**src/rtl/i2c_slave_regfile.sv**
```systemverilog
// I2C target with an internal byte register file.
// SCL/SDA are oversampled on clk; SDA is driven open-drain through sda_oe.
module i2c_slave_regfile #(
    parameter logic [6:0]   SLAVE_ADDR  = 7'h12,
    parameter int unsigned  NUM_REGS    = 16,
    parameter int unsigned  SYNC_STAGES = 2,
    localparam int unsigned ADDR_W      = ($clog2(NUM_REGS) > 1) ? $clog2(NUM_REGS) : 1
) (
    input  logic              clk,
    input  logic              rst,
    input  logic              scl_in,
    input  logic              sda_in,
    output logic              sda_oe,
    input  logic [ADDR_W-1:0] rd_addr,
    output logic [7:0]        rd_data,
    output logic              wr_strobe,
    output logic [ADDR_W-1:0] wr_addr,
    output logic [7:0]        wr_data,
    output logic              busy,
    output logic [3:0]        state
);

    typedef enum logic [3:0] {
        StIdle     = 4'd0,
        StAddr     = 4'd1,
        StAddrAck  = 4'd2,
        StIndex    = 4'd3,
        StIndexAck = 4'd4,
        StWdata    = 4'd5,
        StWdataAck = 4'd6,
        StRdata    = 4'd7,
        StRdataAck = 4'd8,
        StIgnore   = 4'd9
    } state_e;

    logic [SYNC_STAGES-1:0] scl_sync_q, sda_sync_q;
    logic                   scl_hist_q, sda_hist_q;
    logic [SYNC_STAGES:0]   warm_q;
    logic                   scl_s, sda_s, bus_live;
    logic                   scl_rise, scl_fall, start_det, stop_det;

    state_e            state_q, state_d;
    logic [2:0]        bit_cnt_q, bit_cnt_d;
    logic [6:0]        shift_in_q, shift_in_d;
    logic [7:0]        shift_out_q, shift_out_d;
    logic [ADDR_W-1:0] ptr_q, ptr_d, ptr_inc;
    logic              sda_oe_q, sda_oe_d;
    logic              phase_q, phase_d;
    logic              rw_q, rw_d;
    logic              wr_strobe_q, wr_strobe_d;
    logic [ADDR_W-1:0] wr_addr_q, wr_addr_d;
    logic [7:0]        wr_data_q, wr_data_d;
    logic [7:0]        rd_data_q;
    logic              reg_we;
    logic [7:0]        regs_q [NUM_REGS];
    logic [7:0]        rx_byte, cur_byte, next_byte;
    logic              index_ok;

    always_ff @(posedge clk) begin
        if (rst) begin
            scl_sync_q <= '1;
            sda_sync_q <= '1;
            scl_hist_q <= 1'b1;
            sda_hist_q <= 1'b1;
            warm_q     <= '0;
        end else begin
            scl_sync_q <= {scl_sync_q[SYNC_STAGES-2:0], scl_in};
            sda_sync_q <= {sda_sync_q[SYNC_STAGES-2:0], sda_in};
            scl_hist_q <= scl_s;
            sda_hist_q <= sda_s;
            warm_q     <= {warm_q[SYNC_STAGES-1:0], 1'b1};
        end
    end

    assign scl_s = scl_sync_q[SYNC_STAGES-1];
    assign sda_s = sda_sync_q[SYNC_STAGES-1];

    // Edges are only trusted once the pipeline holds real pin samples, so a
    // reset in the middle of a transfer cannot fabricate a START.
    assign bus_live  = warm_q[SYNC_STAGES];
    assign scl_rise  = bus_live & scl_s & ~scl_hist_q;
    assign scl_fall  = bus_live & ~scl_s & scl_hist_q;
    assign start_det = bus_live & scl_s & scl_hist_q & sda_hist_q & ~sda_s;
    assign stop_det  = bus_live & scl_s & scl_hist_q & ~sda_hist_q & sda_s;

    assign rx_byte   = {shift_in_q, sda_s};
    assign index_ok  = 32'(rx_byte) < NUM_REGS;
    assign ptr_inc   = (ptr_q == ADDR_W'(NUM_REGS - 1)) ? '0 : ptr_q + 1'b1;
    assign cur_byte  = regs_q[ptr_q];
    assign next_byte = regs_q[ptr_inc];

    always_comb begin
        state_d     = state_q;
        bit_cnt_d   = bit_cnt_q;
        shift_in_d  = shift_in_q;
        shift_out_d = shift_out_q;
        ptr_d       = ptr_q;
        sda_oe_d    = sda_oe_q;
        phase_d     = phase_q;
        rw_d        = rw_q;
        wr_strobe_d = 1'b0;
        wr_addr_d   = wr_addr_q;
        wr_data_d   = wr_data_q;
        reg_we      = 1'b0;

        if (start_det) begin
            state_d   = StAddr;
            bit_cnt_d = '0;
            sda_oe_d  = 1'b0;
            phase_d   = 1'b0;
        end else if (stop_det) begin
            state_d  = StIdle;
            sda_oe_d = 1'b0;
            phase_d  = 1'b0;
        end else begin
            unique case (state_q)
                StIdle, StIgnore: ;
                StAddr: begin
                    if (scl_rise) begin
                        shift_in_d = rx_byte[6:0];
                        bit_cnt_d  = bit_cnt_q + 3'd1;
                        if (bit_cnt_q == 3'd7) begin
                            if (rx_byte[7:1] == SLAVE_ADDR) begin
                                state_d = StAddrAck;
                                rw_d    = rx_byte[0];
                                phase_d = 1'b0;
                            end else begin
                                state_d = StIgnore;
                            end
                        end
                    end
                end
                // Ack states see two falls: the first pulls SDA, the second closes.
                StAddrAck: begin
                    if (scl_fall) begin
                        if (!phase_q) begin
                            sda_oe_d = 1'b1;
                            phase_d  = 1'b1;
                        end else if (rw_q) begin
                            state_d     = StRdata;
                            shift_out_d = cur_byte;
                            sda_oe_d    = ~cur_byte[7];
                            bit_cnt_d   = '0;
                            phase_d     = 1'b0;
                        end else begin
                            state_d   = StIndex;
                            sda_oe_d  = 1'b0;
                            bit_cnt_d = '0;
                            phase_d   = 1'b0;
                        end
                    end
                end
                StIndex: begin
                    if (scl_rise) begin
                        shift_in_d = rx_byte[6:0];
                        bit_cnt_d  = bit_cnt_q + 3'd1;
                        if (bit_cnt_q == 3'd7) begin
                            if (index_ok) begin
                                ptr_d   = rx_byte[ADDR_W-1:0];
                                state_d = StIndexAck;
                                phase_d = 1'b0;
                            end else begin
                                state_d = StIgnore;
                            end
                        end
                    end
                end
                StIndexAck, StWdataAck: begin
                    if (scl_fall) begin
                        if (!phase_q) begin
                            sda_oe_d = 1'b1;
                            phase_d  = 1'b1;
                        end else begin
                            state_d   = StWdata;
                            sda_oe_d  = 1'b0;
                            bit_cnt_d = '0;
                            phase_d   = 1'b0;
                        end
                    end
                end
                StWdata: begin
                    if (scl_rise) begin
                        shift_in_d = rx_byte[6:0];
                        bit_cnt_d  = bit_cnt_q + 3'd1;
                        if (bit_cnt_q == 3'd7) begin
                            state_d     = StWdataAck;
                            phase_d     = 1'b0;
                            reg_we      = 1'b1;
                            wr_strobe_d = 1'b1;
                            wr_addr_d   = ptr_q;
                            wr_data_d   = rx_byte;
                            ptr_d       = ptr_inc;
                        end
                    end
                end
                // phase_q set here means bit 7 of a freshly loaded byte is still to be driven.
                StRdata: begin
                    if (scl_fall) begin
                        if (phase_q) begin
                            sda_oe_d = ~shift_out_q[7];
                            phase_d  = 1'b0;
                        end else if (bit_cnt_q == 3'd7) begin
                            sda_oe_d  = 1'b0;
                            state_d   = StRdataAck;
                            bit_cnt_d = '0;
                        end else begin
                            bit_cnt_d   = bit_cnt_q + 3'd1;
                            shift_out_d = shift_out_q << 1;
                            sda_oe_d    = ~shift_out_q[6];
                        end
                    end
                end
                StRdataAck: begin
                    if (scl_rise) begin
                        if (!sda_s) begin
                            ptr_d       = ptr_inc;
                            shift_out_d = next_byte;
                            state_d     = StRdata;
                            bit_cnt_d   = '0;
                            phase_d     = 1'b1;
                        end else begin
                            state_d = StIgnore;
                        end
                    end
                end
                default: state_d = StIdle;
            endcase
        end
    end

    always_ff @(posedge clk) begin
        if (rst) begin
            state_q     <= StIdle;
            bit_cnt_q   <= '0;
            shift_in_q  <= '0;
            shift_out_q <= '0;
            ptr_q       <= '0;
            sda_oe_q    <= 1'b0;
            phase_q     <= 1'b0;
            rw_q        <= 1'b0;
            wr_strobe_q <= 1'b0;
            wr_addr_q   <= '0;
            wr_data_q   <= '0;
            rd_data_q   <= '0;
            for (int i = 0; i < int'(NUM_REGS); i++) begin
                regs_q[i] <= '0;
            end
        end else begin
            state_q     <= state_d;
            bit_cnt_q   <= bit_cnt_d;
            shift_in_q  <= shift_in_d;
            shift_out_q <= shift_out_d;
            ptr_q       <= ptr_d;
            sda_oe_q    <= sda_oe_d;
            phase_q     <= phase_d;
            rw_q        <= rw_d;
            wr_strobe_q <= wr_strobe_d;
            wr_addr_q   <= wr_addr_d;
            wr_data_q   <= wr_data_d;
            rd_data_q   <= (32'(rd_addr) < NUM_REGS) ? regs_q[rd_addr] : 8'h00;
            if (reg_we) begin
                regs_q[ptr_q] <= rx_byte;
            end
        end
    end

    assign sda_oe    = sda_oe_q;
    assign rd_data   = rd_data_q;
    assign wr_strobe = wr_strobe_q;
    assign wr_addr   = wr_addr_q;
    assign wr_data   = wr_data_q;
    assign busy      = (state_q >= StAddrAck) && (state_q <= StRdataAck);
    assign state     = state_q;

endmodule
```
**config.mk**
```make
export PLATFORM = ihp-sg13g2
export DESIGN_NAME = i2c_slave_regfile
export DESIGN_NICKNAME = d
export VERILOG_FILES = /design/src/rtl/i2c_slave_regfile.sv
export SDC_FILE = /design/constraint.sdc
export NUM_CORES = 1
export LEC_CHECK = 0
export BUFFER_PORTS_ARGS = -buffer_cell sg13g2_buf_2
export CORE_UTILIZATION = 26
export CTS_CLUSTER_DIAMETER = 60
export CTS_CLUSTER_SIZE = 4
export DETAILED_ROUTE_END_ITERATION = 8
export GPL_TIMING_DRIVEN = 0
export MAX_ROUTING_LAYER = Metal4
export SLEW_MARGIN = 20
export SYNTH_ARGS = -nofsm -noshare
export SYNTH_HDL_FRONTEND = slang
export SYNTH_SLANG_ARGS = --single-unit
```
**constraint.sdc**
```tcl
create_clock -name clk -period 3.55 [get_ports clk]
set_input_delay 0.1775 -clock clk [delete_from_list [all_inputs] [get_ports clk]]
set_output_delay 0.1775 -clock clk [all_outputs]
set_load 0.005 [all_outputs]
```
# Yosys cells after proc, flatten, opt, wreduce, memory -nomap -nowiden
# Memory sizes are Yosys's and may differ from the RTL's. A register that Yosys moved wholly into a read port is not among the register bits.
# Cells that the tools add are included.
# totals
register_bits	51
rom_bits	0
input_bits	8
memories	1
latchBits	0
ram_bits	128
elab_cells	201
output_inout_bits	27
# classes
n_addsub	2
bitwise	19
mux	85
n_mul	0
n_lt_le_gt_ge	3
reduce_logical	24
n_eq_ne	49
shift	0
div	0
# mem_list
memory	depth	word_bits	read_ports	rd_ports_with_merged_regs	write_ports	line_no	rtl
regs_q	16	8	3	2	16	55	logic [7:0] regs_q [NUM_REGS];
# op_table
op	n
$mux W4	28
$mux W8	9
$ne A4 B4 Y1 const B	14
$ne A2 B2 Y1 const B	19
$mux W1	33
$pmux W4 S8	1
$reduce_and A15 Y1	2
$mux W3	9
$pmux W8 S3	1
$eq A4 B3 Y1 const B	4
$reduce_and A13 Y1	1
$eq A4 B4 Y1 const B	3
$pmux W3 S4	1
$pmux W4 S3	1
$reduce_and A11 Y1	1
$not A1 Y1	10
$reduce_and A10 Y1	1
$and A1 B1 Y1	9
$reduce_and A9 Y1	1
$reduce_bool A3 Y1	3
$reduce_or A3 Y1	3
$eq A4 B2 Y1 const B	2
$lt A8 B5 Y1 const B	1
$reduce_and A4 Y1	2
19 further kinds	23

# Depth between registers and ports, before layout
# Gate-level depths: netlist (run 1).
# logic_depth
word_depth	11
mapped_depth	12
depth_no_buf	7

# Worst setup path after synthesis (run 1)
# OpenSTA, ideal clock, no wires.
# synth_path
path_kind	register to register
start	register state_q[3] (netlist: state[3])
end	memory regs_q[6][5]
n_path_buf	5
synth_period_minus_slack_ps	1497
setup_time_ps	127
slack_ps	2053
path_stages_with_launch	13
arrival_ps	1369
required_ps	3423
cell_sequence	dfrbpq_1 -> buf_8 -> nand2b_1 -> buf_4 -> nor3_2 -> nor2b_2 -> buf_8 -> nand4_1 -> buf_4 -> nor3_2 -> buf_8 -> nand2_2 -> o21ai_1
# synth_rtl
item	line_no	rtl
start, declared	42	state_e state_q, state_d;
start signal, assigned	233	state_q <= StIdle;
start signal, assigned	249	state_q <= state_d;
end, declared	55	

==> flow_summary.json, run 1 <==
{
  "outcome": "finished with violations",
  "violations": "max-fanout violations",
  "endpoint_kind": "flip-flop",
  "fmax_ghz": 0.328,
  "power_density_nw_per_um2": 229,
  "placed_cells": 1484,
  "required_ns": 3.70,
  "cts_setup_buffers": 0,
  "relSlewSlack_pct": 79.1,
  "finalSetupViolCount": 0,
  "fillers": 5132,
  "cp_num_buf_inv": 8,
  "grt_pass1_wl_um": 81700,
  "die_x_um": 320,
  "power_switching_w": 0.000893,
  "timing.rr.start": "ptr_q[0]",
  "wirelength_um": 55500,
  "routed_via_density": 6.80,
  "core_area_um2": 79500,
  "register_area_um2": 9360,
  "crit_chain": "buf_4, buf_1, buf_2, buf_1, buf_4, buf_1, nand2_1, nor2_2, buf_2, buf_1, nand2_1, o21ai_1",
  "finalPower_w": 0.00587,
  "vias": 10400,
  "r2r_cells": 12,
  "clock_path_buffers": 3,
  "cts_inserted_buffers": 49,
  "yosysMostFrequentCell": "nand2_1",
  "grt.busiest_layer": "Metal2",
  "worstPathMaxFanout": 8,
  "die-area_um2": 102000,
  "slew_violations": 0,
  "fin_nets": 1545,
  "max_stage_delay_ns": 0.40,
  "min_period_ns": 3.05,
  "mappedNetlistArea_um2": 21100,
  "skew_ns": 0.0221,
  "n_antenna_cell": 0,
  "cts_tree": "built",
  "power_frac_comb_pct": 2.4,
  "drc": 0,
  "fin_ws_ns": 0.503,
  "synthDistinctLibCells": 35,
  "routabilityCongestion": 0.631,
  "crit_start": "ptr_q[0]",
  "syn_inst": 1176,
  "final_cells": 1536,
  "synthTopCellsByArea": "dfrbpq_1 44%, mux4_1 19%, nand2_1 11%",
  "overflow": 0,
  "hp-start": "rst",
  "r2r-end": "regs_q[15][7]",
  "cts.htree.levels": 5,
  "multi_input_area_um2": 10600,
  "grt_pass1_vias": 10300,
  "syn_avg_cell_area_um2": 17.9,
  "timing.final.hold_violations": 0,
  "ys_seq_elements": 191,
  "hold_path_depth": 3,
  "cp-start-kind": "flip-flop",
  "seq_area_frac_synth_pct": 44.3,
  "clock_latency_ns": 0.31,
  "path_delay_family": "buffers and inverters",
  "io_buffers": 29,
  "antenna_found_initial": 0,
  "wl_per_cell_um": 36.1,
  "swShare_pct": 15.2,
  "synthToLayoutAreaGrowth_pct": 21.6,
  "clock-sinks": 191,
  "globalRoutemetal3Util_pct": 11.5,
  "critical_path_class": "reg -> reg",
  "rsz0062_at_grt": "no",
  "hold_path.class": "in -> reg",
  "ctsResizeCount": 0,
  "tightest_slew_ns": 0.524,
  "place_ws_ns": 0.661,
  "synthTopCellsByCount": "310 x nand2_1, 191 x dfrbpq_1, 171 x o21ai_1",
  "setup-tns-final_ns": 0,
  "io-pin-count": 35,
  "metal4_usage_pct": 0.187,
  "min_delay_worst_endpoint": "state[0]",
  "synth_warnings": 1,
  "firstDrtPassIters": 4,
  "cts_root_buf": "buf_16",
  "yosysTopAreaCellShare_pct": 44.3,
  "pwr-share-clk_pct": 47.9,
  "die_h_um": 320,
  "sequentialPowerShare_pct": 49.7,
  "drtAntennaViolNets": 0,
  "grtUsageTotal_pct": 9.79,
  "path_clk_slew_ns": 0.02,
  "drive_above_1_share_pct": 9.11,
  "drv_fanout": 1,
  "p_leak_nw": 3500,
  "ir_drop_mv": 4.84,
  "drtIter0Drc": 903,
  "use_metal2_pct": 17.2,
  "reg2reg_setup_slack_ns": 0.50,
  "taps": 0,
  "cp.arrival_ns": 3.20,
  "initial_core_util_pct": 26.5,
  "internal-power_w": 0.00498,
  "max_cap_violations": 0,
  "synth_top_cell_by_area": "dfrbpq_1",
  "yosys_most_used_dff": "dfrbpq_1",
  "rows": 74,
  "hpwl_um": 44000,
  "grt_max_degree": 17,
  "finalCritPeriodShare_pct": 85.8,
  "crit_top_cell": "buf_1",
  "cp_slowest_cell": "buf_1"
}
## power groups by stage
stage | Combinational (W) | Sequential [W] | Clock, W
floorplan | 0.000103 | 0.00294 | 0
finish | 0.000143 | 0.00292 | 0.00281
detailed placement | 0.000136 | 0.00294 | 0
global placement | 0.000128 | 0.00294 | 0
CTS | 0.000138 | 0.00292 | 0.00282
global route | 0.000153 | 0.00292 | 0.00292
## layer usage
metal / vias up / wire length (µm)
Metal2: 4964 / 25900
Metal1: 4948 / -
Metal4: 0 / 4030
Metal5: - / 0
Metal3: 527 / 25500
## registers in the layout, indices dropped and copies added (netlist names), named ones only
name,count
bit_cnt_q,3
rw_q,1
warm_q,3
shift_out_q,8
wr_addr,4
rd_data,8
sda_oe,1
scl_sync_q,2
shift_in_q,7
sda_hist_q,1
ptr_q,4
wr_strobe,1
phase_q,1
regs_q,128
state,4
scl_hist_q,1
wr_data,8
sda_sync_q,2
## worst min-delay path: cells and delay by family
family,cells,cell delay [ns]
simple gates,1,0.10
compound gates,1,0.07
buf+inv,1,0.10
## cell usage in the layout (no fill, tap or decap), types with 12 or more instances in the layout
| cell | instances |
|---|---|
| buf_2 | 58 |
| nor2_2 | 14 |
| nand2b_1 | 19 |
| nand2_1 | 310 |
| mux2_1 | 31 |
| nand3_1 | 13 |
| inv_1 | 19 |
| a221oi_1 | 12 |
| mux4_1 | 103 |
| nor2_1 | 21 |
| nor3_1 | 17 |
| dfrbpq_1 | 191 |
| buf_16 | 49 |
| tiehi | 191 |
| nor2b_1 | 21 |
| buf_1 | 163 |
| o21ai_1 | 171 |
| and2_1 | 14 |
| a21oi_1 | 59 |
## worst max-delay path by stage
stage	to	slack, ns	depth (start not counted)
finish	regs_q[15][7]	0.50	12
global route	regs_q[7][6]	0.36	12
CTS	regs_q[15][7]	0.61	12
detailed placement	regs_q[15][7]	0.66	12
global placement	shift_out_q[2]	1.56	8
floorplan	regs_q[6][5]	2.05	12
## layout make-up
class / count / share of cell area (%)
Buffer: 113 / 3.90
Clock buffer: 49 / 8.67
Clock inverter: 1 / 0.0212
Inverter: 18 / 0.382
Multi-Input combinational cell: 853 / 41.5
Sequential cell: 191 / 36.5
Tie cell: 191 / 5.40
Timing Repair Buffer: 120 / 3.67
## through the flow
step,hold slack [ns],utilization [%],cell area (µm²)
CTS,0.109,32.3,25700
global placement,0.250,28.6,22700
floorplan,0.246,-,22500
finish,0.171,32.3,25700
global route,0.0989,32.3,25700
detailed placement,0.251,29.4,23400
## cell families after synthesis
| logic type | count (synthesis) | share of synthesized area (%) |
|---|---|---|
| flip-flops | 191 | 44.3 |
| AO/OA/AOI/OAI | 252 | 11.2 |
| other | 1 | 0.0344 |
| buffers and inverters | 131 | 5.20 |
| AND/OR/NAND/NOR | 464 | 17.7 |
| XOR/XNOR | 3 | 0.206 |
| multiplexers | 134 | 21.3 |
## repair_timing
item	CTS	global route
hold buffers	2	0
setup endpoints to repair	0	0
endpoints found under the hold margin	2	0
No activity file was read; power rests on OpenSTA's default activity.
==> inputs of run 2 (changes only) <==
Settings changed: PLACE_DENSITY from default to 0.51.
==> run 2 against run 1 <==
Effect of this change:
- the run still ends with max-fanout violations unresolved
- wire length is 5.6% higher
- largest power group unchanged
- register-to-register slack improved by 0.08 ns
- design area unchanged
- die area unchanged
- combinational power about the same
- critical path depth unchanged
- clock skew down 0.011 ns
- setup slack better by 0.084 ns
- flip-flop and latch count unchanged
- sequential power about the same
- hold slack lost 0.0094 ns
- critical endpoint unchanged
==> flow_summary.json, run 2 (same netlist as run 1, synthesis figures left out) <==
{
  "outcome": "finished with violations",
  "violations": "max-fanout violations",
  "ir_drop_mv": 18.7,
  "clock-sinks": 191,
  "cts_inserted_buffers": 49,
  "firstDrtPassIters": 5,
  "initial_core_util_pct": 26.5,
  "core_area_um2": 79500,
  "endpoint_kind": "flip-flop",
  "swShare_pct": 15.4,
  "rsz0062_at_grt": "no",
  "power_switching_w": 0.000909,
  "r2r_cells": 12,
  "p_leak_nw": 3490,
  "reg2reg_setup_slack_ns": 0.59,
  "drive_above_1_share_pct": 9.11,
  "internal-power_w": 0.00498,
  "pwr-share-clk_pct": 48.0,
  "rows": 74,
  "cts.htree.levels": 5,
  "required_ns": 3.71,
  "path_depth": 12,
  "finalCritPeriodShare_pct": 83.5,
  "fmax_ghz": 0.337,
  "vias": 10300,
  "crit_top_cell": "buf_1",
  "drv_fanout": 1,
  "grt_pass1_vias": 10200,
  "routed_via_density": 6.69,
  "min_period_ns": 2.96,
  "cp_slowest_cell": "buf_1",
  "worstPathMaxFanout": 8,
  "tightest_slew_ns": 0.514,
  "hold_path_depth": 3,
  "path_delay_family": "buffers and inverters",
  "drc": 0,
  "top_register": "regs_q",
  "io-pin-count": 35,
  "fin_nets": 1545,
  "max_stage_delay_ns": 0.39,
  "timing.rr.start": "ptr_q[0]",
  "max_cap_violations": 0,
  "slew_violations": 0,
  "taps": 0,
  "critical_path_class": "reg -> reg",
  "clock_latency_ns": 0.30,
  "die_h_um": 320,
  "die_x_um": 320,
  "final_common_cell": "nand2_1",
  "crit_chain": "buf_4, buf_1, buf_2, buf_1, buf_4, buf_1, nand2_1, nor2_2, buf_2, buf_1, nand2_1, o21ai_1",
  "cp-start-kind": "flip-flop",
  "cts-hold-fix-buffers": 2,
  "path_clk_slew_ns": 0.02,
  "grtUsageTotal_pct": 10.3,
  "timing.hold.ws_ns": 0.162,
  "hp-start": "rst",
  "cts_setup_buffers": 0,
  "clock_path_buffers": 3,
  "setup-tns-final_ns": 0,
  "hpwl_um": 46700,
  "largest_reg_flops": 128,
  "cp_num_buf_inv": 8,
  "wirelength_um": 58600,
  "n_antenna_cell": 0,
  "grt_pass1_wl_um": 84400,
  "synthToLayoutAreaGrowth_pct": 21.6,
  "grt_max_degree": 17,
  "crit_start": "ptr_q[0]",
  "hold_path.class": "in -> reg",
  "power_frac_comb_pct": 2.4,
  "die-area_um2": 102000,
  "cts_root_buf": "buf_16",
  "cts_tree": "built",
  "routabilityCongestion": 0.597,
  "skew_ns": 0.0107,
  "cp.arrival_ns": 3.12,
  "timing.final.hold_violations": 0,
  "mostFrequentLayoutCells": "310 x nand2_1, 191 x dfrbpq_1, 191 x tiehi",
  "drtAntennaViolNets": 0,
  "finalSetupViolCount": 0,
  "wl_per_cell_um": 38.2,
  "ctsResizeCount": 0,
  "overflow": 0,
  "drtIter0Drc": 756,
  "relSlewSlack_pct": 79.5,
  "power_density_nw_per_um2": 230,
  "io_buffers": 29,
  "sequentialPowerShare_pct": 49.5,
  "antenna_found_initial": 0
}
## run 2: cell counts in the layout (fill, tap and decap cells not counted)
Identical to the previous run, type by type.
## run 2: power groups by stage
stage	sequential, W	combinational (W)	clock [W]
5_1_grt	0.00292	0.000155	0.00295
2_1_floorplan	0.00294	0.000103	0
6_report	0.00292	0.000144	0.00283
4_1_cts	0.00292	0.000141	0.00285
3_5_place_dp	0.00294	0.000139	0
3_3_place_gp	0.00294	0.000131	0
## run 2: worst paths after layout
path,to
max reg2reg,regs_q[15][7]
max,regs_q[15][7]
min reg2reg,warm_q[2]
min,state[0]
## run 2: area by class of cell
class / count / area, µm²
Inverter: 18 / 98.0
Clock buffer: 49 / 2220
Buffer: 113 / 1000
Clock inverter: 1 / 5.44
Timing Repair Buffer: 120 / 942
Fill cell: 5159 / 53800
Tie cell: 191 / 1390
Multi-Input combinational cell: 853 / 10600
Sequential cell: 191 / 9360
## run 2: tightest hold or removal path, cell delays in order
cell     delay [ns]
buf_1          0.09
or2_1          0.09
o21ai_1        0.06
## run 2: per-stage QoR
step	power [W]	cells	util [%]	worst slack [ns]	cell area, µm²
final	0.00589	1536	32.3	0.587	25700
after global routing	0.00602	1536	32.3	0.343	25700
after CTS	0.00590	1536	32.3	0.587	25700
after detailed placement	0.00308	1484	29.4	0.615	23400
after global placement	0.00307	1395	28.6	1.53	22700
after floorplan	0.00304	1366	-	2.05	22500
## run 2: layer usage
metal / GRT usage (%) / vias to the layer above / wire length, µm
Metal5: - / - / 0
Metal4: 0.279 / 0 / 3450
Metal3: 12.6 / 432 / 27600
Metal2: 17.5 / 4895 / 27600
Metal1: - / 4954 / -
==> inputs of run 3 (changes only) <==
Settings changed: ABC_AREA from default to 1, PLACE_DENSITY 0.51 to 0.53.
Clock period 3.55 ns to 2.4 ns, I/O delays scaled along.
==> run 3 against run 2 <==
Effect of this change:
- wire length increased by 17%
- hold slack worse by 0.084 ns
- design area shrank 0.87%
- clock power up 48%
- flip-flop and latch count did not move
- critical path type unchanged
- the run still ends with max-fanout violations unresolved
- sequential power increased by 53%
- clock skew grew 0.0025 ns
- largest cell class unchanged
==> flow_summary.json, run 3 <==
{
  "crit_chain": "buf_2, nand2_1, buf_4, buf_1, xnor2_1, buf_4, buf_2, inv_2, buf_8, buf_2, nand3_1, a21oi_1, nor2_1, nor3_1, nor2_1",
  "p_leak_nw": 3470,
  "final_cells": 1918,
  "critical_path_class": "reg -> reg",
  "slew_violations": 0,
  "synthTopCellsByCount": "286 x o21ai_1, 254 x nand2_1, 191 x dfrbpq_1",
  "tightest_slew_ns": 0.419,
  "clock-sinks": 191,
  "swShare_pct": 20.0,
  "grtUsageTotal_pct": 12.0,
  "cp-start-kind": "flip-flop",
  "syn_inst": 1556,
  "antenna_found_initial": 0,
  "final_common_cell": "o21ai_1",
  "ir_drop_mv": 8.41,
  "drv_fanout": 1,
  "power_density_nw_per_um2": 381,
  "routed_via_density": 6.62,
  "io_buffers": 30,
  "design_area_um2": 25400,
  "internal-power_w": 0.00775,
  "fmax_ghz": 0.437,
  "n_antenna_cell": 0,
  "metal4_usage_pct": 0.825,
  "core_area_um2": 79100,
  "placed_area_um2": 23200,
  "vias": 12700,
  "outcome": "finished with violations",
  "hpwl_um": 54500,
  "yosysTopAreaCellShare_pct": 44.9,
  "cts_tree": "built",
  "seq_area_frac_synth_pct": 44.9,
  "largest_reg_flops": 128,
  "top_register": "regs_q",
  "cp_slowest_cell": "buf_1",
  "yosys_most_used_dff": "dfrbpq_1",
  "ys_seq_elements": 191,
  "finalSetupViolCount": 0,
  "synthToLayoutAreaGrowth_pct": 21.9,
  "wl_per_cell_um": 35.7,
  "worstPathMaxFanout": 8,
  "io-pin-count": 35,
  "register_area_um2": 9360,
  "multi_input_area_um2": 9650,
  "violations": "max-fanout violations",
  "grt_pass1_vias": 12200,
  "synthTopCellsByArea": "dfrbpq_1 45%, o21ai_1 12%, nand2_1 8.8%",
  "syn_avg_cell_area_um2": 13.4,
  "overflow": 0,
  "cp.arrival_ns": 2.47,
  "synth_warnings": 1,
  "cts_root_buf": "buf_16",
  "power_switching_w": 0.00194,
  "grt_pass1_wl_um": 97700,
  "cp_num_buf_inv": 8,
  "path_delay_family": "buffers and inverters",
  "fillers": 5264,
  "cts.htree.levels": 5,
  "wirelength_um": 68400,
  "reg2reg_setup_slack_ns": 0.11,
  "mostFrequentLayoutCells": "286 x o21ai_1, 254 x nand2_1, 191 x dfrbpq_1, 191 x tiehi, 167 x a21oi_1",
  "mappedNetlistArea_um2": 20900,
  "firstDrtPassIters": 5,
  "timing.final.hold_violations": 0,
  "drtIter0Drc": 1303,
  "min_period_ns": 2.29,
  "rows": 74,
  "required_ns": 2.58,
  "crit_top_cell": "buf_2",
  "hold_path.class": "in -> reg",
  "die_x_um": 318,
  "drtAntennaViolNets": 0,
  "taps": 0,
  "rsz0062_at_grt": "no",
  "max_cap_violations": 0,
  "initial_core_util_pct": 26.4,
  "routabilityCongestion": 0.706,
  "sequentialPowerShare_pct": 46.2,
  "synthDistinctLibCells": 31,
  "placed_cells": 1866,
  "synth_top_cell_by_area": "dfrbpq_1",
  "drive_above_1_share_pct": 10.4,
  "power_frac_comb_pct": 10.7,
  "timing.hold.ws_ns": 0.0774,
  "fin_nets": 1927,
  "cts_inserted_buffers": 49,
  "post-route-util_pct": 32.2,
  "clock_latency_ns": 0.30,
  "grt_max_degree": 17,
  "endpoint_kind": "flip-flop",
  "die-area_um2": 101000,
  "path_clk_slew_ns": 0.02,
  "finalCritPeriodShare_pct": 95.3,
  "globalRoutemetal3Util_pct": 14.7,
  "relSlewSlack_pct": 83.3,
  "pwr-share-clk_pct": 43.1,
  "die_h_um": 318,
  "skew_ns": 0.0132,
  "grt.busiest_layer": "Metal2",
  "use_metal2_pct": 19.8,
  "drc": 0,
  "max_stage_delay_ns": 0.22,
  "clock_path_buffers": 3,
  "yosysMostFrequentCell": "o21ai_1"
}
==> run 3: cell count changes after synthesis, moves of 17 or more <==
cell,delta
o21ai_1,+115
nand3_1,+125
nand2_1,-56
inv_2,+23
inv_1,+119
nor2_1,+55
a21oi_1,+108
mux2_1,-30
a22oi_1,+41
nor2_2,+17
mux4_1,-103
nand2_2,+18
==> run 3: logic make-up (layout without fill, tap and decap cells) <==
| kind of cell | count (synthesis) | count (layout) | share of synthesized area, % |
|---|---|---|---|
| xor+xnor | 2 | 2 | 0.139 |
| mux | 1 | 1 | 0.0870 |
| simple gates | 591 | 591 | 23.6 |
| flops | 191 | 191 | 44.9 |
| compound gates | 504 | 504 | 22.4 |
| other cells | 1 | 191 | 0.0348 |
| buf+inv | 266 | 438 | 8.83 |
==> run 3: power by group through the flow <==
stage / Combinational [W] / Sequential, W / Clock, W
after global placement: 0.000978 / 0.00452 / 0
after detailed placement: 0.00101 / 0.00452 / 0
after global routing: 0.00115 / 0.00449 / 0.00436
after CTS: 0.00101 / 0.00449 / 0.00422
after floorplan: 0.000715 / 0.00451 / 0
final: 0.00103 / 0.00448 / 0.00418
==> run 3: metal layers <==
| layer | wire [µm] | part of all wire, % |
|---|---|---|
| Metal4 | 7180 | 10 |
| Metal2 | 29200 | 43 |
| Metal3 | 32100 | 47 |
| Metal5 | 0 | 0 |
==> run 3: stage by stage <==
stage | power, W | TNS [ns] | worst slack, ns
4_1_cts | 0.00972 | 0 | 0.0109
3_5_place_dp | 0.00553 | -0.0101 | -0.00970
5_1_grt | 0.00999 | 0 | 0.0242
6_report | 0.00970 | 0 | 0.112
3_3_place_gp | 0.00549 | 0 | 0.573
2_1_floorplan | 0.00522 | 0 | 1.11
==> run 3: worst paths after layout <==
check | from | to | cells past startpoint
worst max-delay path | ptr_q[0] | shift_out_q[2] | 15
worst min-delay path | rst | bit_cnt_q[2] | 4
worst max register to register | ptr_q[0] | shift_out_q[2] | 15
worst min register to register | warm_q[0] | warm_q[1] | 1
==> run 3: cell type report <==
type	count	area share (%)
inverters	163	3.76
multi-input cells	1098	37.9
flip-flops and latches	191	36.8
clock buffers	49	8.74
repair buffers	122	3.80
plain buffers	103	3.50
clock inverters	1	0.0214
tie cells	191	5.45
==> run 3: timing repair <==
action | 4_1_cts | 5_1_grt
setup buffers | 0 | 0
hold buffers | 2 | 0
gates resized for setup | 0 | 5
endpoints found under the setup margin | 0 | 6
hold endpoints to repair | 2 | 0
==> run 3: worst reg2reg max path, stage delays in order (launching register included) <==
cell      delay [ns]
dfrbpq_1        0.17
buf_2           0.12
nand2_1         0.07
buf_4           0.09
buf_1           0.22
xnor2_1         0.16
buf_4           0.10
buf_2           0.16
inv_2           0.17
buf_8           0.13
buf_2           0.17
nand3_1         0.12
a21oi_1         0.21
nor2_1          0.12
nor3_1          0.12
nor2_1          0.05
